<file path="src/rtl/keypad_time_loader.sv">
// Keypad front end for the cook-time counter chain: collects M:S:S digits, issues the preset load, then gates counting.
// Optional build macro SEC_TENS_CLAMP_EN: clamp an out-of-range seconds-tens digit to 5 on start instead of rejecting it.
module keypad_time_loader #(
  parameter int DIGITS = 3
) (
  input  logic       clock,
  input  logic       clrn,
  input  logic       key_valid,
  input  logic [3:0] key_digit,
  input  logic       start,
  input  logic       cancel,
  input  logic       timer_zero,
  output logic [3:0] min_data,
  output logic [3:0] sec_tens_data,
  output logic [3:0] sec_ones_data,
  output logic       loadn,
  output logic       cnt_en,
  output logic [1:0] digit_count,
  output logic       entry_error
);

  typedef enum logic [1:0] {IDLE, ENTRY, LOAD, RUN} state_t;

  localparam logic [1:0] MAX_CNT = 2'(DIGITS);

  state_t state;
  logic   first_run;
  logic   key_ok;
  logic   key_only;

  assign key_ok   = (key_digit <= 4'd9);
  // A key is only considered when neither higher-priority request is present.
  assign key_only = key_valid && !cancel && !start;

  always_ff @(posedge clock or negedge clrn) begin
    if (!clrn) begin
      state         <= IDLE;
      first_run     <= 1'b0;
      min_data      <= 4'd0;
      sec_tens_data <= 4'd0;
      sec_ones_data <= 4'd0;
      loadn         <= 1'b1;
      cnt_en        <= 1'b0;
      digit_count   <= 2'd0;
      entry_error   <= 1'b0;
    end else begin
      entry_error <= 1'b0;
      loadn       <= 1'b1;
      case (state)
        IDLE: begin
          cnt_en <= 1'b0;
          if (key_only) begin
            if (key_ok) begin
              min_data      <= sec_tens_data;
              sec_tens_data <= sec_ones_data;
              sec_ones_data <= key_digit;
              digit_count   <= 2'd1;
              state         <= ENTRY;
            end else begin
              entry_error <= 1'b1;
            end
          end
        end

        ENTRY: begin
          if (cancel) begin
            min_data      <= 4'd0;
            sec_tens_data <= 4'd0;
            sec_ones_data <= 4'd0;
            digit_count   <= 2'd0;
            state         <= IDLE;
          end else if (start) begin
            if (sec_tens_data <= 4'd5) begin
              state <= LOAD;
            end else begin
`ifdef SEC_TENS_CLAMP_EN
              sec_tens_data <= 4'd5;
              state         <= LOAD;
`else
              entry_error <= 1'b1;
`endif
            end
          end else if (key_valid) begin
            if (key_ok) begin
              min_data      <= sec_tens_data;
              sec_tens_data <= sec_ones_data;
              sec_ones_data <= key_digit;
              if (digit_count != MAX_CNT)
                digit_count <= digit_count + 2'd1;
            end else begin
              entry_error <= 1'b1;
            end
          end
        end

        // Output pulse is registered here, so loadn is low for the cycle after LOAD.
        LOAD: begin
          loadn <= 1'b0;
          if (cancel) begin
            min_data      <= 4'd0;
            sec_tens_data <= 4'd0;
            sec_ones_data <= 4'd0;
            digit_count   <= 2'd0;
            state         <= IDLE;
          end else begin
            first_run <= 1'b1;
            state     <= RUN;
            if (key_only && !key_ok)
              entry_error <= 1'b1;
          end
        end

        RUN: begin
          first_run <= 1'b0;
          // timer_zero is stale on the first RUN edge: the counters are loading then.
          if (cancel || (timer_zero && !first_run)) begin
            min_data      <= 4'd0;
            sec_tens_data <= 4'd0;
            sec_ones_data <= 4'd0;
            digit_count   <= 2'd0;
            cnt_en        <= 1'b0;
            state         <= IDLE;
          end else begin
            cnt_en <= 1'b1;
          end
        end

        default: state <= IDLE;
      endcase
    end
  end

endmodule

</file>
<file path="config.mk">
export PLATFORM = ihp-sg13g2
export DESIGN_NAME = keypad_time_loader
export DESIGN_NICKNAME = d
export VERILOG_FILES = /design/src/rtl/keypad_time_loader.sv
export SDC_FILE = /design/constraint.sdc
export NUM_CORES = 1
export LEC_CHECK = 0
export BUFFER_PORTS_ARGS = -buffer_cell sg13g2_buf_2
export CORE_ASPECT_RATIO = 0.8
export CORE_UTILIZATION = 25
export CTS_CLUSTER_DIAMETER = 30
export DETAILED_ROUTE_END_ITERATION = 7
export GPL_TIMING_DRIVEN = 0
export PLACE_DENSITY = 0.5
export SKIP_LAST_GASP = 1
export SLEW_MARGIN = 15
export SYNTH_ARGS = -nofsm -noshare
export SYNTH_HDL_FRONTEND = slang
export SYNTH_SLANG_ARGS = --single-unit
</file>
<file path="constraint.sdc">
create_clock -name clock -period 1.1 [get_ports clock]
set_input_delay 0.11 -clock clock [delete_from_list [all_inputs] [get_ports clock]]
set_output_delay 0.11 -clock clock [all_outputs]
set_load 0.05 [all_outputs]
</file>
-- Word level (Yosys, flattened, before mapping)
Index checks and enable logic that the tools add are counted.
- word-level logic and storage cells: 92
- bits in registers: 20
- output and inout bits: 17
- input port bits: 10
- order comparisons: 2
- equality and inequality tests: 15
- mux-type cells: 49
- $add $sub $neg: 1
- reduce and logical (&&, ||, !) cells: 16
- operator list (cell ; number):
    4-bit 2-to-1 mux ; 17
    4-bit case mux with 4 select lines ; 3
    2-bit 2-to-1 mux ; 13
    3-bit inequality test, second input constant ; 6
    2-bit case mux with 4 select lines ; 2
    2-bit inequality test, second input constant ; 6
    1-bit 2-to-1 mux ; 11
    5-bit AND reduction ; 2
    8-bit AND reduction ; 1
    2-bit == test, second input constant ; 2
    4-bit by 3-bit less-or-equal comparator with 1-bit output, second input constant ; 1
    4-bit less-or-equal comparator, second input constant ; 1
    1-bit logical AND ; 4
    1-bit logical NOT ; 4
    1-bit case mux with 2 select lines ; 2
    2-bit nonzero test ; 2
    1-bit case mux with 3 select lines ; 1
    2-bit by 1-bit adder with 2-bit output, second input constant ; 1
    2-bit by 1-bit == test with 1-bit output, second input constant ; 1
    2-bit logical NOT ; 1
    2-bit AND reduction ; 1
    1-bit logical OR ; 1

-- Logic depth before layout (Yosys ltp)
Gate-level depths: netlist of run 1.
- word-level depth: 7
- mapped depth: 8
- mapped depth without buffers: 5

-- Worst setup path after synthesis of run 1
Ideal clock, no wire load.
- kind: register to register
- start: register state[0]
- end: register sec_tens_data[2]
- arrival: 958 ps
- stages on the path, launching flop included: 9
- setup slack: 19 ps
- setup time: 122 ps
- buffers on the path: 3
- data required time: 978 ps
- period minus slack after synthesis: 1081 ps
- path through: dfrbpq_1 buf_8 nor2b_2 a21o_1 a221oi_1 buf_4 and2_2 buf_8 o21ai_1
- longest elaborated chain between the ends: 3
- elaborated cells on any way between the ends: 11
- those cells by class: eq/ne: 8; mux: 1; reduce/logical: 2
- ends and longest elaborated chain (what ; RTL line ; RTL):
    start: declaration ; 26 ; state_t state;
    start signal: assignment ; 37 ; state <= IDLE;
    start signal: assignment ; 58 ; state <= ENTRY;
    start signal: assignment ; 71 ; state <= IDLE;
    2-bit by 1-bit == test with 1-bit output (tied with other cells) ; 49 ; case (state)
    3-bit inequality test (no source line) / 2-bit inequality test (equally long branches) ; n/a ;
    5-bit AND reduction (no source line) ; n/a ;
    end signal: assignment ; 55 ; sec_tens_data <= sec_ones_data;
    end signal: assignment ; 86 ; sec_tens_data <= sec_ones_data;
    end: declaration ; 14 ; output logic [3:0] sec_tens_data,
Parallel ways exist; a longest one is shown, timed or not.
A chain may end at the register's enable or synchronous reset.

-- Worst setup path in the final report of run 1
- start: register state[1]
- end: register min_data[0]
- longest elaborated chain between the ends: 3
- elaborated cells on any way between the ends: 11
- those cells by class: eq/ne: 8; mux: 1; reduce/logical: 2
- ends and longest elaborated chain (what ; RTL line ; RTL):
    2-bit by 1-bit == test with 1-bit output (tied with other cells) ; 49 ;
    3-bit inequality test (no source line) / 2-bit inequality test (equally long branches) ; n/a ;
    5-bit AND reduction (no source line) ; n/a ;
    end signal: assignment ; 54 ; min_data <= sec_tens_data;
    end signal: assignment ; 85 ; min_data <= sec_tens_data;
    end: declaration ; 13 ; output logic [3:0] min_data,
Parallel ways exist; a longest one is shown, timed or not.

==> results of run 1 <==
[cell families (layout without fill, tap and decap cells)]
group / count (synthesis) / in the layout / synth area share [%]
muxes: 1 / 1 / 0.926
buffers and inverters: 24 / 73 / 12.2
AOI/OAI and AO/OA: 33 / 33 / 15.9
and+or+nand+nor: 43 / 43 / 20.9
DFF: 20 / 20 / 50.0
[final cells by class]
cell class	instances	area (sq um)
clock buffer	5	72.6
buffer	6	123
timing repair buffer	45	513
sequential	20	983
inverter	17	92.5
multi-input combinational	77	773
fill	494	4880
[final timing paths]
kind	cells after the start	slack, ps	to	startpoint
min reg2reg	2	290	first_run$_DFFE_PN0P_	first_run$_DFFE_PN0P_
min	3	90	sec_ones_data[0]$_DFFE_PN0P_	key_digit[0]
max reg2reg	9	-80	min_data[0]$_DFFE_PN0P_	state[1]$_DFFE_PN0P_
max in group asynchronous	3	530	sec_ones_data[3]$_DFFE_PN0P_	clrn
min in group asynchronous	2	250	sec_tens_data[2]$_DFFE_PN0P_	clrn
max	9	-80	min_data[0]$_DFFE_PN0P_	state[1]$_DFFE_PN0P_
[metrics by stage]
| stage | hold slack (ps) | worst slack (ps) | cells | setup TNS (ps) | area, sq um |
|---|---|---|---|---|---|
| 2_1_floorplan | 207 | 19.2 | 121 | 0 | 1960 |
| 3_5_place_dp | 281 | -445 | 155 | -5010 | 2250 |
| 3_3_place_gp | 274 | -80.2 | 146 | -831 | 2190 |
| 6_report | 87.7 | -82.9 | 170 | -867 | 2560 |
| 5_1_grt | 78.2 | -156 | 170 | -1860 | 2560 |
| 4_1_cts | 80.2 | -110 | 165 | -1090 | 2500 |
[power groups by stage]
stage,registers (W),logic (W),clock network (W)
3_5_place_dp,0.00149,0.00137,0
2_1_floorplan,0.00181,0.000649,0
4_1_cts,0.00149,0.00166,0.000339
3_3_place_gp,0.00148,0.00132,0
5_1_grt,0.00151,0.00186,0.000373
6_report,0.00149,0.00173,0.000331
[per-layer routing]
layer | track usage [%] | vias to the layer above | wire [um]
Metal5 | 0 | - | 0
Metal2 | 10.2 | 439 | 2270
Metal3 | 6.32 | 13 | 1840
Metal1 | - | 522 | -
Metal4 | 0 | 0 | 46
[layout by cell type, fill, tap and decap left out]
master,instances
buf_2,28
o21ai_1,24
dfrbpq_1,18
inv_1,17
nand3_1,14
buf_1,14
buf_4,7
buf_16,4
nand2b_1,4
a21oi_1,4
nor2_1,3
buf_8,3
nand2_1,3
nor2b_2,2
a21o_1,2
and2_1,2
nand2_2,2
nor2b_1,2
a21oi_2,2
dfrbpq_2,2
nand2b_2,1
or4_2,1
or3_2,1
nor2_2,1
nand4_1,1
or2_2,1
nor3_2,1
a221oi_1,1
and2_2,1
nor3_1,1
mux2_1,1
and3_1,1
and4_1,1
[repair_timing]
| item | CTS | global route |
|---|---|---|
| endpoints found under the setup margin | 15 | 15 |
| gates cloned | 0 | 0 |
| endpoints found under the hold margin | 0 | 0 |
| pin swaps | 11 | 10 |
| setup buffers | 6 | 6 |
| hold buffers | 0 | 0 |
| resized for setup | 22 | 4 |
[worst min-delay path: cells and delay by family]
family	cells	cell delay, ps
AO/OA/AOI/OAI	1	40
buffers and inverters	1	60
AND/OR/NAND/NOR	1	30
[sequential cells by signal (all words and copies together), names as in the netlist]
register       count
cnt_en             1
digit_count        2
entry_error        1
first_run          1
loadn              1
min_data           4
sec_ones_data      4
sec_tens_data      4
state              2
==> results.sh, run 1 <==
export IMPL_num_rows=20
export IMPL_powerDensity_nw_per_um2=1390
export IMPL_violations="negative setup slack"
export IMPL_design_core_area_sq_um=7440
export IMPL_clk_latency_ps=190
export IMPL_place_congestion=0.463
export IMPL_status="finished, violations left"
export IMPL_cts_root_buf="buf_4"
export IMPL_start_util_pct=26.3
export IMPL_power_w=0.00355
export IMPL_critPathTopFamily="buffers and inverters"
export IMPL_synthTopCellsByArea="dfrbpq_1 50%, o21ai_1 11%, nand3_1 6.5%"
export IMPL_cap_violations=0
export IMPL_drc_errors=0
export IMPL_rsz0062_at_grt="true"
export IMPL_io_pins=27
export IMPL_syn_area_sq_um=1960
export IMPL_comb_power_share_pct=48.8
export IMPL_avgViaCountPerCell=5.73
export IMPL_drv_fanout=0
export IMPL_hold_violations=0
export IMPL_fin_util_pct=34.4
export IMPL_p_seq_share_pct=41.9
export IMPL_path_cells="buf_2 -> buf_4 -> nor2_2 -> a221oi_1 -> buf_4 -> and2_2 -> buf_8 -> buf_1 -> o21ai_1"
export IMPL_crit_arrival_ps=1250
export IMPL_worstPathRequired_ps=1170
export IMPL_peakVddDrop_mv=8.10
export IMPL_synth_most_common_cell="o21ai_1"
export IMPL_yosys_warnings=1
export IMPL_cts_buffer_depth=2
export IMPL_grt_usage_pct=4.01
export IMPL_avgSynthCellArea_sq_um=16.2
export IMPL_crit_top_cell="buf_4"
export IMPL_setup_ws_ps=-82.9
export IMPL_syn_to_final_growth_pct=30.6
export IMPL_die_area_sq_um=15300
export IMPL_leakagePower_nw=319
export IMPL_grt_max_degree=9
export IMPL_period_needed_ps=1180
export IMPL_ys_seq_elements=20
export IMPL_synthCells=121
export IMPL_nets=182
export IMPL_antenna_found_initial=0
export IMPL_diodes=0
export IMPL_start_kind="register"
export IMPL_syn_nets=131
export IMPL_die_x_um=134
export IMPL_yosysTopAreaCell="dfrbpq_1"
export IMPL_hp_class="input port to register"
export IMPL_synthTopCellsByCount="24 x o21ai_1, 20 x dfrbpq_1, 17 x inv_1"
export IMPL_grt_ovfl_total=0
export IMPL_setup_violations=12
export IMPL_grt_pass1_wl_mm=6.63
export IMPL_path_class="register to register"
export IMPL_fin_crit_sh_pct=108
export IMPL_wl_per_cell_um=24.5
export IMPL_dp_hpwl_mm=3.12
export IMPL_max_slew_margin_pct=87.6
export IMPL_cts_buffers_inserted=5
export IMPL_vias=974
export IMPL_switching_power_w=0.00122
export IMPL_sw_frac_of_total_pct=34.4
export IMPL_intPower_w=0.00233
export IMPL_synth_cell_types=28
export IMPL_drive_gt1_share_pct=33.5
export IMPL_worstMarginPinSlew_ps=310
export IMPL_fin_worst_skew_ps=6.05
export IMPL_routed_wirelength_mm=4.16
export IMPL_cpPeakStageDelay_ps=200
export IMPL_fmax_ghz=0.845
export IMPL_synth_top_area_share_pct=50.0
export IMPL_first_pass_iters=4
export IMPL_critPathBufInv=5
export IMPL_die_h_um=114
export IMPL_grt_pass1_vias=1057
export IMPL_synth_seq_area_share_pct=50.0
export IMPL_cp_end_kind="register"
export IMPL_slew_viol_final=0
export IMPL_cts_max_level=2
export IMPL_p_clk_share_pct=9.3
export IMPL_tap_cell_count=0
export IMPL_drt_iter0_markers=110
export IMPL_slowest_stage="dfrbpq_2"
export IMPL_synth_ff_type="dfrbpq_1"
export IMPL_clkTransAtPathRegs_ps=40
export IMPL_antenna_left=0
export IMPL_cts_tree="done"
export IMPL_port_buffers=25
export IMPL_clkSinkCount=20
export IMPL_cp_max_fo=8
No activity file was read; power rests on OpenSTA's default activity.
==> run 2, diff against run 1 <==
Settings changed: PLACE_DENSITY 0.5 to 0.49.
Clock period 1.1 ns to 1.3 ns, I/O delays scaled along.
==> run 2 against run 1 <==
The flow now finishes without violations. Final area is 5.9% lower. Core utilization is 2.0 points lower. Critical path depth stayed put. Worst hold slack better by 16 ps. Setup slack better by 200 ps. Register-to-register slack better by 200 ps. Wire length is 4.2% lower. Maximum frequency is 0.36% lower. Non-clock buffer count is 7 lower. First-iteration DRC count is 67% lower. Combinational power is 28% lower. Die area stayed put. Critical endpoint is now sec_ones_data[2]$_DFFE_PN0P_.
==> results.sh, run 2 (synthesized netlist as in run 1, its figures left out) <==
export IMPL_status="finished, final reports clean"
export IMPL_cts_tree="done"
export IMPL_rsz0062_at_grt="false"
export IMPL_fin_setup_tns_ps=0
export IMPL_ctsHoldBuffers=0
export IMPL_tap_cell_count=0
export IMPL_dp_hpwl_mm=3.02
export IMPL_cpPeakStageDelay_ps=200
export IMPL_io_pins=27
export IMPL_leakagePower_nw=327
export IMPL_hp_class="input port to register"
export IMPL_mostFrequentLayoutCells="27 x buf_2, 24 x o21ai_1, 18 x dfrbpq_1"
export IMPL_cap_violations=0
export IMPL_p_clk_share_pct=10.1
export IMPL_routed_wirelength_mm=3.98
export IMPL_drc_errors=0
export IMPL_cts_max_level=2
export IMPL_clkSinkCount=20
export IMPL_intPower_w=0.00181
export IMPL_path_cells="buf_2 -> buf_4 -> nand2_1 -> nor3_2 -> a221oi_1 -> buf_4 -> and2_2 -> buf_8 -> o21ai_1"
export IMPL_nets=175
export IMPL_critPathTopFamily="buffers and inverters"
export IMPL_slew_viol_final=0
export IMPL_design_core_area_sq_um=7440
export IMPL_cp_max_fo=8
export IMPL_max_slew_margin_pct=88.6
export IMPL_syn_to_final_growth_pct=22.9
export IMPL_p_seq_share_pct=45.0
export IMPL_die_area_sq_um=15300
export IMPL_fin_area_sq_um=2410
export IMPL_port_buffers=25
export IMPL_final_common_cell="buf_2"
export IMPL_start_util_pct=26.3
export IMPL_critPathBufInv=4
export IMPL_period_needed_ps=1190
export IMPL_place_congestion=0.457
export IMPL_worstPathRequired_ps=1360
export IMPL_setup_violations=0
export IMPL_r2r_slack_ps=110
export IMPL_die_x_um=134
export IMPL_antenna_left=0
export IMPL_start_kind="register"
export IMPL_drt_iter0_markers=36
export IMPL_clk_latency_ps=190
export IMPL_grt_pass1_wl_mm=6.13
export IMPL_reg2regPathDepth=9
export IMPL_comb_power_share_pct=44.9
export IMPL_fmax_ghz=0.842
export IMPL_powerDensity_nw_per_um2=1150
export IMPL_crit_top_cell="buf_4"
export IMPL_drv_fanout=0
export IMPL_num_rows=20
export IMPL_worstMarginPinSlew_ps=286
export IMPL_layout_cells_non_filler=163
export IMPL_largestRegisters="min_data: 4 flops, sec_ones_data: 4 flops, sec_tens_data: 4 flops"
export IMPL_routedLengthmetal2_mm=2.12
export IMPL_cts_buffers_inserted=5
export IMPL_postPlaceCellArea_sq_um=2250
export IMPL_r2r_start="state[1]$_DFFE_PN0P_"
export IMPL_switching_power_w=0.000964
export IMPL_crit_end="sec_ones_data[2]$_DFFE_PN0P_"
export IMPL_hold_ws_ps=104
export IMPL_die_h_um=114
export IMPL_grt_pass1_vias=999
export IMPL_hold_violations=0
export IMPL_drive_gt1_share_pct=30.1
export IMPL_wl_per_cell_um=24.4
export IMPL_startpoint="state[1]$_DFFE_PN0P_"
export IMPL_path_class="register to register"
export IMPL_placedCellCount=155
export IMPL_slowest_stage="dfrbpq_2"
export IMPL_cts_root_buf="buf_4"
export IMPL_grt_max_degree=9
export IMPL_cp_num_cells=9
export IMPL_regToRegEndpoint="sec_ones_data[2]$_DFFE_PN0P_"
export IMPL_dr_wl_metal4_um=39
export IMPL_clkTransAtPathRegs_ps=40
export IMPL_fin_worst_skew_ps=7.35
export IMPL_cts_buffer_depth=2
export IMPL_cp_end_kind="register"
export IMPL_sw_frac_of_total_pct=34.7
export IMPL_wl_metal3_mm=1.82
export IMPL_grt_ovfl_total=0
export IMPL_avgViaCountPerCell=5.72
export IMPL_antenna_found_initial=0
export IMPL_grt_usage_pct=3.68
export IMPL_peakVddDrop_mv=8.07
export IMPL_fin_crit_sh_pct=91.3
export IMPL_vias=933
export IMPL_first_pass_iters=3
export IMPL_diodes=0
export IMPL_crit_arrival_ps=1250
[run 2: cell types whose count changed in the layout (fill, tap and decap cells not counted)]
cell and delta:
buf_1 -4, buf_16 -2, nor2_2 -1, a21oi_1 +2, nor2_1 +1, buf_2 -1
a21oi_2 -2, nand2_1 +2, nand2_2 -2
[run 2: worst min-delay path by stage]
stage                                     start                      endpoint  slack [ps]  cells after the start
after floorplan                            clrn            cnt_en$_DFFE_PN0P_         230                      0
after global placement    first_run$_DFFE_PN0P_         first_run$_DFFE_PN0P_         280                      2
after detailed placement  first_run$_DFFE_PN0P_         first_run$_DFFE_PN0P_         280                      2
after CTS                          key_digit[0]  sec_ones_data[0]$_DFFE_PN0P_         100                      3
after global routing               key_digit[0]  sec_ones_data[0]$_DFFE_PN0P_         100                      3
final                              key_digit[0]  sec_ones_data[0]$_DFFE_PN0P_         100                      3
[run 2: final cells by class]
class,count,area [sq um]
Multi-Input combinational cell,77,751
Buffer,5,99.8
Timing Repair Buffer,39,408
Clock buffer,5,72.6
Inverter,17,92.5
Sequential cell,20,983
Fill cell,497,5030
[run 2: tightest hold or removal path: cells and delay by family]
| family | cells | cell delay (ps) |
|---|---|---|
| buf+inv | 1 | 60 |
| compound gates | 1 | 40 |
| simple gates | 1 | 30 |
[run 2: layer usage]
| layer | GRT usage [%] | vias up | part of all wire, % |
|---|---|---|---|
| Metal2 | 8.67 | 421 | 53 |
| Metal3 | 6.35 | 6 | 46 |
| Metal5 | 0 | - | 0 |
| Metal4 | 0 | 0 | 0.98 |
| Metal1 | - | 506 | - |
[run 2: power groups by stage]
| stage | Sequential, W | Clock [W] | Combinational, W |
|---|---|---|---|
| final | 0.00125 | 0.000280 | 0.00125 |
| after global placement | 0.00125 | 0 | 0.00112 |
| after floorplan | 0.00153 | 0 | 0.000549 |
| after detailed placement | 0.00126 | 0 | 0.00115 |
| after CTS | 0.00125 | 0.000291 | 0.00123 |
| after global routing | 0.00128 | 0.000314 | 0.00135 |
[run 2: stage by stage]
stage          power (W)  utilization (%)  worst slack, ps
3_3_place_gp     0.00237             29.4              127
5_1_grt          0.00294             32.4             13.9
3_5_place_dp     0.00240             30.3             -243
4_1_cts          0.00277             32.0             8.12
6_report         0.00278             32.4              113
2_1_floorplan    0.00208                -              219
[run 2: timing repair]
item / CTS / global route
resized for setup: 9 / 8
pin swaps: 1 / 4
setup buffers: 3 / 2
endpoints found under the hold margin: 0 / 0
setup endpoints to repair: 13 / 12
